==> config.mk <==
export PLATFORM = asap7
export DESIGN_NAME = imem_load_sequencer
export DESIGN_NICKNAME = d
export VERILOG_FILES = /design/src/rtl/imem_load_sequencer_pkg.sv /design/src/rtl/imem_load_sequencer_exec_watchdog.sv /design/src/rtl/imem_load_sequencer.sv
export SDC_FILE = /design/constraint.sdc
export NUM_CORES = 1
export LEC_CHECK = 0
export BUFFER_PORTS_ARGS = -buffer_cell BUFx2_ASAP7_75t_R
export CAP_MARGIN = 40
export CORE_UTILIZATION = 56
export CORNER = TC
export CTS_BUF_LIST = BUFx2_ASAP7_75t_R
export DETAILED_ROUTE_END_ITERATION = 7
export GPL_ROUTABILITY_DRIVEN = 0
export PLACE_DENSITY = 0.84
export SLEW_MARGIN = 25
export SYNTH_ARGS = -nofsm -noshare
export SYNTH_HDL_FRONTEND = slang
export SYNTH_SLANG_ARGS = --single-unit
==> constraint.sdc <==
# times in ps, capacitances in fF
create_clock -name clk -period 350 [get_ports clk]
set_input_delay 17.5 -clock clk [delete_from_list [all_inputs] [get_ports clk]]
set_output_delay 17.5 -clock clk [all_outputs]
set_load 3 [all_outputs]
==> src/rtl/imem_load_sequencer_pkg.sv <==
`default_nettype none
// ============================================================================
// Module : imem_load_sequencer_pkg
// Desc   : Shared state encoding, error codes and default widths.
// Rev    : 1.0
// ============================================================================
package imem_load_sequencer_pkg;

   localparam int DEF_ADDR_W = 8;
   localparam int DEF_DATA_W = 16;

   typedef enum logic [2:0] {
      ST_IDLE = 3'd0,
      ST_LOAD = 3'd1,
      ST_ARM  = 3'd2,
      ST_EXEC = 3'd3,
      ST_DONE = 3'd4,
      ST_ERR  = 3'd5
   } seq_state_t;

   localparam logic [1:0] ERR_NONE    = 2'd0;
   localparam logic [1:0] ERR_LEN     = 2'd1;
   localparam logic [1:0] ERR_EMPTY   = 2'd2;
   localparam logic [1:0] ERR_TIMEOUT = 2'd3;

endpackage
`default_nettype wire

==> src/rtl/imem_load_sequencer_exec_watchdog.sv <==
`default_nettype none
// ============================================================================
// Module : imem_load_sequencer_exec_watchdog
// Desc   : 16-bit execution cycle counter with terminal-count flag.
// Rev    : 1.0
// ============================================================================
module imem_load_sequencer_exec_watchdog #(
   parameter int TIMEOUT = 1000
) (
   input  logic        clk,
   input  logic        reset,
   input  logic        i_clr,
   input  logic        i_en,
   output logic [15:0] o_count,
   output logic        o_tc
);

   localparam logic [15:0] c_TERMINAL = 16'(TIMEOUT - 1);

   logic [15:0] r_count;

   always_ff @(posedge clk) begin
      if (reset || i_clr) begin
         r_count <= '0;
      end else if (i_en) begin
         r_count <= r_count + 16'd1;
      end
   end

   assign o_count = r_count;
   assign o_tc    = (r_count == c_TERMINAL);

endmodule
`default_nettype wire

==> src/rtl/imem_load_sequencer.sv <==
`default_nettype none
// ============================================================================
// Module : imem_load_sequencer
// Desc   : Streams a host program into instruction memory, then runs the core.
// Rev    : 1.0
// ============================================================================
module imem_load_sequencer
   import imem_load_sequencer_pkg::*;
#(
   parameter int ADDR_W  = DEF_ADDR_W,
   parameter int DATA_W  = DEF_DATA_W,
   parameter int DEPTH   = 2 ** ADDR_W,
   parameter int TIMEOUT = 1000
) (
   input  logic              clk,
   input  logic              reset,
   input  logic              load_start,
   input  logic [ADDR_W:0]   load_len,
   input  logic              host_valid,
   input  logic [DATA_W-1:0] host_data,
   output logic              host_ready,
   input  logic              exec_start,
   input  logic              core_done,
   output logic              mem_we,
   output logic [ADDR_W-1:0] mem_addr,
   output logic [DATA_W-1:0] mem_wdata,
   output logic              core_reset,
   output logic              core_run,
   output logic              busy,
   output logic              err,
   output logic [1:0]        err_code,
   output logic [ADDR_W:0]   loaded_count,
   output logic [15:0]       cycle_count
);

   localparam logic [ADDR_W:0] c_DEPTH = (ADDR_W + 1)'(DEPTH);
   localparam logic [ADDR_W:0] c_ONE   = (ADDR_W + 1)'(1);

   seq_state_t        r_state;
   seq_state_t        w_state_nxt;
   logic [ADDR_W:0]   r_len;
   logic [ADDR_W:0]   w_len_nxt;
   logic [ADDR_W-1:0] r_wr_ptr;
   logic [ADDR_W-1:0] w_wr_ptr_nxt;
   logic [ADDR_W:0]   r_loaded_count;
   logic [ADDR_W:0]   w_loaded_count_nxt;
   logic [1:0]        r_err_code;
   logic [1:0]        w_err_code_nxt;

   logic              w_beat;
   logic              w_last_beat;
   logic              w_len_bad;
   logic              w_wd_clr;
   logic              w_wd_en;
   logic              w_wd_tc;

   assign w_beat      = (r_state == ST_LOAD) && host_valid;
   assign w_last_beat = ({1'b0, r_wr_ptr} == (r_len - c_ONE));
   assign w_len_bad   = (load_len == '0) || (load_len > c_DEPTH);
   assign w_wd_en     = (r_state == ST_EXEC);

   imem_load_sequencer_exec_watchdog #(
      .TIMEOUT (TIMEOUT)
   ) u_watchdog (
      .clk     (clk),
      .reset   (reset),
      .i_clr   (w_wd_clr),
      .i_en    (w_wd_en),
      .o_count (cycle_count),
      .o_tc    (w_wd_tc)
   );

   always_ff @(posedge clk) begin
      if (reset) begin
         r_state        <= ST_IDLE;
         r_len          <= '0;
         r_wr_ptr       <= '0;
         r_loaded_count <= '0;
         r_err_code     <= ERR_NONE;
      end else begin
         r_state        <= w_state_nxt;
         r_len          <= w_len_nxt;
         r_wr_ptr       <= w_wr_ptr_nxt;
         r_loaded_count <= w_loaded_count_nxt;
         r_err_code     <= w_err_code_nxt;
      end
   end

   always_comb begin
      w_state_nxt        = r_state;
      w_len_nxt          = r_len;
      w_wr_ptr_nxt       = r_wr_ptr;
      w_loaded_count_nxt = r_loaded_count;
      w_err_code_nxt     = r_err_code;
      w_wd_clr           = 1'b0;

      case (r_state)
         ST_IDLE, ST_DONE, ST_ERR: begin
            // load_start takes priority over exec_start
            if (load_start) begin
               if (w_len_bad) begin
                  w_state_nxt    = ST_ERR;
                  w_err_code_nxt = ERR_LEN;
               end else begin
                  w_state_nxt        = ST_LOAD;
                  w_len_nxt          = load_len;
                  w_wr_ptr_nxt       = '0;
                  w_loaded_count_nxt = '0;
                  w_err_code_nxt     = ERR_NONE;
               end
            end else if (exec_start) begin
               if (r_loaded_count == '0) begin
                  w_state_nxt    = ST_ERR;
                  w_err_code_nxt = ERR_EMPTY;
               end else begin
                  w_state_nxt    = ST_ARM;
                  w_wd_clr       = 1'b1;
                  w_err_code_nxt = ERR_NONE;
               end
            end
         end

         ST_LOAD: begin
            if (w_beat) begin
               w_wr_ptr_nxt = r_wr_ptr + 1'b1;
               if (w_last_beat) begin
                  w_state_nxt        = ST_IDLE;
                  w_loaded_count_nxt = r_len;
               end
            end
         end

         ST_ARM: begin
            w_state_nxt = ST_EXEC;
         end

         ST_EXEC: begin
            if (core_done) begin
               w_state_nxt = ST_DONE;
            end else if (w_wd_tc) begin
               w_state_nxt    = ST_ERR;
               w_err_code_nxt = ERR_TIMEOUT;
            end
         end

         default: begin
            w_state_nxt = ST_IDLE;
         end
      endcase
   end

   assign mem_we    = w_beat;
   assign mem_addr  = w_beat ? r_wr_ptr  : '0;
   assign mem_wdata = w_beat ? host_data : '0;

   assign host_ready   = (r_state == ST_LOAD);
   assign core_run     = (r_state == ST_EXEC);
   // DONE keeps the core out of reset so its final state can be inspected
   assign core_reset   = !((r_state == ST_EXEC) || (r_state == ST_DONE));
   assign busy         = (r_state == ST_LOAD) || (r_state == ST_ARM) || (r_state == ST_EXEC);
   assign err          = (r_state == ST_ERR);
   assign err_code     = r_err_code;
   assign loaded_count = r_loaded_count;

endmodule
`default_nettype wire

==> results of run 1 <==
sequential cells by signal, summed over array words and instances (netlist names):
name	cells
loaded_count	9
err_code	2
u_watchdog.o_count	16
r_state	3
r_wr_ptr	8
r_len	9
worst min path at each step:
| stage | start | endpoint | slack [ps] |
|---|---|---|---|
| 2_1_floorplan | load_len[8] | r_len[8]$_SDFFE_PP0P_ | 36 |
| 3_3_place_gp | loaded_count[5]$_SDFFE_PP0P_ | loaded_count[5]$_SDFFE_PP0P_ | 55 |
| 3_5_place_dp | load_len[7] | r_len[7]$_SDFFE_PP0P_ | 56 |
| 4_1_cts | load_len[5] | r_len[5]$_SDFFE_PP0P_ | 0.5 |
| 5_1_grt | load_len[4] | r_len[4]$_SDFFE_PP0P_ | 0.5 |
| 6_report | load_start | r_state[2]$_SDFFE_PP0P_ | 3 |
where the power goes:
group | leakage [nW] | switching, mW | internal (mW)
Combinational | 41.4 | 0.0693 | 0.0605
Clock | 0.662 | 0.0574 | 0.0196
Sequential | 10.5 | 0.00802 | 0.166
Total | 52.6 | 0.135 | 0.246
cell families (layout without fill, tap and decap cells):
group           Yosys count  count (layout)  synth area share (%)
compound gates           82              82                 22.28
xor+xnor                 13              13                 4.623
buf+inv                  81             184                 10.85
flops                    47              47                 30.18
simple gates            158             158                 32.07
cell type report:
class	instances	share of cell area [%]
Clock buffer	5	0.6619
Clock inverter	3	0.8737
Inverter	52	4.157
Multi-Input combinational cell	253	48.66
Sequential cell	47	24.97
Tap cell	66	3.495
Timing Repair Buffer	124	17.18
per-layer routing:
layer | global-route usage, % | vias to the layer above | share of wire (%) | wire length (µm)
M4 | 3.900 | 56 | 12 | 119
M3 | 19.96 | 255 | 49 | 475
M6 | 0 | 0 | 0 | 0
M5 | 3.091 | 0 | 4.1 | 40
M2 | 20.46 | 1910 | 35 | 344
M7 | 0 | - | 0 | 0
M1 | - | 1506 | - | -
stage by stage:
stage / area, µm² / utilization (%)
after detailed placement: 52.71 / 65.99
after floorplan: 45.42 / -
final: 55.07 / 68.95
after global routing: 55.07 / 68.95
after CTS: 54.66 / 68.44
after global placement: 52.71 / 65.99
cell usage in the layout (no fill, tap or decap), types with 2 or more instances in the layout:
cell | synthesis | final
AND2x2 | 10 | 10
AND3x1 | 43 | 43
AND4x1 | 9 | 9
AND5x1 | 2 | 2
AO211x2 | 5 | 5
AO21x1 | 19 | 19
AOI211x1 | 4 | 4
AOI21x1 | 14 | 14
BUFx2 | 19 | 106
BUFx3 | 3 | 21
DFFHQNx1 | 47 | 44
DFFHQNx2 | 0 | 3
INVx1 | 51 | 51
INVx2 | 1 | 2
NAND2x1 | 32 | 32
NAND3x1 | 3 | 3
NOR2x1 | 12 | 12
OA211x2 | 14 | 14
OA21x2 | 7 | 7
OAI21x1 | 6 | 6
OAI22x1 | 7 | 7
OR2x2 | 13 | 13
OR3x1 | 20 | 20
OR4x1 | 8 | 7
OR5x1 | 4 | 4
XNOR2x2 | 8 | 8
XOR2x2 | 4 | 4
repair_timing:
action | in CTS | in global routing
endpoints found under the hold margin | 16 | 2
hold buffers | 12 | 2
resized for setup | 0 | 7
setup endpoints to repair | 31 | 31
setup buffers | 2 | 2
worst max-delay path: stages, from the launching register on:
cell and delay (ps):
DFFHQNx1 73, BUFx6f 25, AND3x1 30, XOR2x2 30
OR5x1 37, OR4x1 49, OR4x2 65, OAI22x1 20
==> results.py, run 1 <==
metrics = {
    "critical_path": {
        "worstReg2RegStart": "r_len[1]$_SDFFE_PP0P_",
        "cp-start-kind": "register",
        "crit_type": "register to register",
        "path_max_fanout": 7,
        "worst_ep_arrival_time_ps": 390,
        "r2r_cells": 7,
        "rrSetupSlack_ps": 6,
        "timing.rr.end": "loaded_count[6]$_SDFFE_PP0P_",
        "crit_start": "r_len[1]$_SDFFE_PP0P_",
        "cp-end-kind": "register",
        "required_ps": 396,
        "crit_end": "loaded_count[6]$_SDFFE_PP0P_",
    },
    "die": {
        "ios": 88,
        "die_h_um": 11.01,
        "rows": 33,
        "dieWidth_um": 11.01,
        "start_util_pct": 56.86,
        "coreArea_um2": 79.87,
        "die_area_um2": 121.1,
    },
    "synthesis": {
        "ys_seq_elements": 47,
        "yosysMostFrequentCell": "INVx1",
        "ys_seq_area_share_pct": 30.18,
        "async_reset_ff_share_pct": 0,
        "ys_top_cells_by_area": "DFFHQNx1 (30%), AND3x1 (8.3%), NAND2x1 (6.2%)",
        "ys_warn_count": 1,
        "yosysUniqueCellTypes": 37,
        "synth_ff_type": "DFFHQNx1",
        "syn_inst": 381,
        "synth_top_cell_by_area": "DFFHQNx1",
        "syn_nets": 412,
        "yosys.area.top_type_share_pct": 30.18,
        "synth_area_um2": 45.42,
        "synth_common_cells": "INVx1 (51), DFFHQNx1 (47), AND3x1 (43)",
        "syn_avg_cell_area_um2": 0.1192,
    },
    "timing": {
        "report.final.slew_viol_count": 0,
        "finalHoldViolCount": 0,
        "tightest_slew_ps": 121.4,
        "fin_tns_setup_ps": 0,
        "period_minus_slack_ps": 344.4,
        "relSlewSlack_pct": 62.07,
        "post-route-period-util_pct": 98.39,
        "setup_viol": 0,
        "fmax_ghz": 2.904,
        "finClkSkew_ps": 8.756,
        "hold_ws_ps": 2.669,
        "fin_ws_ps": 5.628,
        "rsz0062_at_grt": "yes",
    },
    "clocking": {
        "cts_buffers": 5,
        "htree_num_levels": 2,
        "clk_path_buf_depth": 2,
        "cts.sinks": 47,
        "cts_tree": "built",
        "clockRootBuffer": "BUFx2",
        "clk_pin_slew_ps": 47,
        "worstSkewPairLatency_ps": 61,
    },
    "place": {
        "post-place-ws_ps": 6.018,
        "io_buffers": 87,
        "dp.cells": 524,
        "dp_hpwl_um": 763.7,
    },
    "finish": {
        "multi_input_area_um2": 26.80,
        "layoutNonFillerInstCount": 550,
        "syn_to_final_growth_pct": 21.25,
        "antenna_cells": 0,
        "nFillCells": 415,
        "regArea_um2": 13.75,
        "drive_above_1_share_pct": 41.32,
        "finalNetCount": 514,
    },
    "hold_path": {
        "worstHoldPathType": "input pin to register",
        "holdPathStages": 4,
    },
    "routing": {
        "wl_per_cell_um": 1.780,
        "antenna_left": 0,
        "via_per_inst": 6.776,
        "drcViolationCount": 0,
        "wirelength_um": 979,
        "drt_iter0_drc": 89,
        "num_vias": 3727,
        "first_pass_iters": 4,
    },
    "run": {
        "max_cap_viol_count": 0,
    },
    "power": {
        "ir_drop_mv": 2.892,
        "power_mw": 0.3806,
        "leakage_nw": 52.59,
        "powerDensity_nw_per_um2": 6911,
    },
    "global_route": {
        "grt_pass1_vias": 3567,
        "grt_pass1_wl_um": 1580,
        "grt_usage_pct": 9.757,
        "gr-total-overflow": 0,
        "grt_max_degree": 31,
    },
    "run_status": {
        "outcome": "finished, final reports clean",
    },
}
No activity file was read; power rests on OpenSTA's default activity.
==> run 2, diff against run 1 <==
--- a/config.mk
+++ b/config.mk
@@ -5,14 +5,17 @@
 export SDC_FILE = /design/constraint.sdc
 export NUM_CORES = 1
 export LEC_CHECK = 0
+export ABC_CLOCK_PERIOD_IN_PS = 350
 export BUFFER_PORTS_ARGS = -buffer_cell BUFx2_ASAP7_75t_R
 export CAP_MARGIN = 40
-export CORE_UTILIZATION = 56
+export CELL_PAD_IN_SITES_DETAIL_PLACEMENT = 1
+export CELL_PAD_IN_SITES_GLOBAL_PLACEMENT = 1
+export CORE_UTILIZATION = 43
 export CORNER = TC
 export CTS_BUF_LIST = BUFx2_ASAP7_75t_R
 export DETAILED_ROUTE_END_ITERATION = 7
 export GPL_ROUTABILITY_DRIVEN = 0
-export PLACE_DENSITY = 0.84
+export PLACE_DENSITY_LB_ADDON = 0.1
 export SLEW_MARGIN = 25
 export SYNTH_ARGS = -nofsm -noshare
 export SYNTH_HDL_FRONTEND = slang
==> run 2 against run 1 <==
Against the previous run:
- die area increased by 24%
- clock skew down 2.1 ps
- sequential share of layout area is 0.33 points lower
==> results.py, run 2 (synthesis gave the netlist of run 1 again) <==
metrics = {
    "critical_path": {
        "cp-start-kind": "register",
        "worst_ep_arrival_time_ps": 389,
        "cp-end-kind": "register",
        "worstReg2RegStart": "r_len[1]$_SDFFE_PP0P_",
        "required_ps": 395,
        "path_max_fanout": 7,
        "crit_type": "register to register",
        "crit_start": "r_len[1]$_SDFFE_PP0P_",
        "timing.rr.end": "loaded_count[2]$_SDFFE_PP0P_",
        "rrSetupSlack_ps": 6,
        "r2r_cells": 6,
    },
    "finish": {
        "nFillCells": 799,
        "final_cell_mix": "BUFx2 (112), INVx1 (50), DFFHQNx1 (47), AND3x1 (43), NAND2x1 (31)",
        "regArea_um2": 13.71,
        "syn_to_final_growth_pct": 22.50,
        "finalNetCount": 521,
        "multi_input_area_um2": 26.86,
        "drive_above_1_share_pct": 41.96,
        "largest_reg_flops": 16,
        "antenna_cells": 0,
        "final_common_cell": "BUFx2",
    },
    "clocking": {
        "worstSkewPairLatency_ps": 62,
        "clockRootBuffer": "BUFx2",
        "clk_path_buf_depth": 2,
        "cts_buffers": 5,
        "clk_pin_slew_ps": 50,
        "cts.sinks": 47,
        "cts_tree": "built",
        "htree_num_levels": 2,
    },
    "die": {
        "coreArea_um2": 102.0,
        "die_area_um2": 150.7,
        "ios": 88,
        "start_util_pct": 44.54,
        "dieWidth_um": 12.28,
        "rows": 37,
        "die_h_um": 12.28,
    },
    "global_route": {
        "gr-total-overflow": 0,
        "grt_max_degree": 31,
        "grt_pass1_wl_um": 1787,
        "grt_pass1_vias": 3839,
        "grt_usage_pct": 9.029,
    },
    "run_status": {
        "outcome": "finished, final reports clean",
    },
    "timing": {
        "finClkSkew_ps": 6.652,
        "relSlewSlack_pct": 62.04,
        "post-route-period-util_pct": 98.42,
        "tightest_slew_ps": 121.5,
        "setup_viol": 0,
        "finalHoldViolCount": 0,
        "period_minus_slack_ps": 344.5,
        "rsz0062_at_grt": "yes",
        "report.final.slew_viol_count": 0,
        "fmax_ghz": 2.903,
        "hold_ws_ps": 6.705,
    },
    "place": {
        "dp_hpwl_um": 859.1,
        "io_buffers": 87,
    },
    "routing": {
        "via_per_inst": 6.650,
        "antenna_left": 0,
        "num_vias": 3757,
        "wl_per_cell_um": 1.931,
        "wirelength_um": 1091,
        "first_pass_iters": 4,
        "drt_iter0_drc": 85,
        "drcViolationCount": 0,
    },
    "power": {
        "power_mw": 0.3875,
        "powerDensity_nw_per_um2": 6965,
        "leakage_nw": 52.99,
        "ir_drop_mv": 2.079,
    },
    "hold_path": {
        "min_from": "exec_start",
        "worstHoldPathType": "input pin to register",
        "holdPathStages": 3,
        "hold_end": "u_watchdog.o_count[0]$_SDFFE_PP0P_",
    },
    "run": {
        "max_cap_viol_count": 0,
    },
}
[run 2: changes by cell type in the layout (fill, tap and decap cells not counted), sizes merged]
cell / previous run / this run
CKINVDC: 1 / 0
INV: 54 / 55
BUF: 129 / 136
[run 2: what timing repair did]
item	CTS	global route
setup buffers	3	0
pin swaps	0	0
resized for setup	2	5
hold buffers	17	3
endpoints found under the hold margin	17	3
endpoints found under the setup margin	26	32
[run 2: worst max path at each step]
stage | to | slack [ps] | cells past startpoint
after global placement | loaded_count[2]$_SDFFE_PP0P_ | 15 | 6
final | loaded_count[2]$_SDFFE_PP0P_ | 6 | 6
after CTS | loaded_count[2]$_SDFFE_PP0P_ | 1 | 6
after global routing | mem_addr[0] | -0.9 | 5
after detailed placement | loaded_count[2]$_SDFFE_PP0P_ | 10 | 6
after floorplan | loaded_count[1]$_SDFFE_PP0P_ | 22 | 7
[run 2: critical path, stage by stage (launching register included)]
cell      delay [ps]
DFFHQNx1          81
AND4x2            47
AOI211x1          17
OR5x1             46
OR4x1             49
OR4x2             66
OAI22x1           20
[run 2: stage by stage]
stage	setup WS [ps]	instances	instance area, µm²	TNS [ps]	utilization [%]
finish	5.520	565	55.64	0	54.57
global route	-0.8517	565	55.64	-0.8517	54.57
CTS	1.223	562	55.30	0	54.24
detailed placement	9.999	534	53.11	0	52.10
global placement	15.01	534	53.11	0	52.10
floorplan	21.71	381	45.42	0	-
[run 2: layer usage]
layer / wire length (µm) / global-route usage [%] / vias up
M4: 98 / 3.191 / 52
M2: 422 / 19.34 / 2006
M7: 0 / 0 / -
M1: - / - / 1521
M6: 0 / 0 / 0
M5: 39 / 2.529 / 0
M3: 530 / 18.79 / 178
[run 2: final cells by class]
cell class	count	area share [%]
tap	74	3.878
multi-input combinational	253	48.27
clock buffer	5	0.6551
sequential	47	24.63
inverter	52	4.140
timing repair buffer	131	17.90
clock inverter	3	0.5241
[run 2: report_power, final]
part           leakage [nW]  switching [mW]  internal, mW
logic                  41.9          0.0709        0.0629
clock network         0.699          0.0606        0.0197
registers              10.4         0.00807         0.165
total                  53.0           0.140         0.248
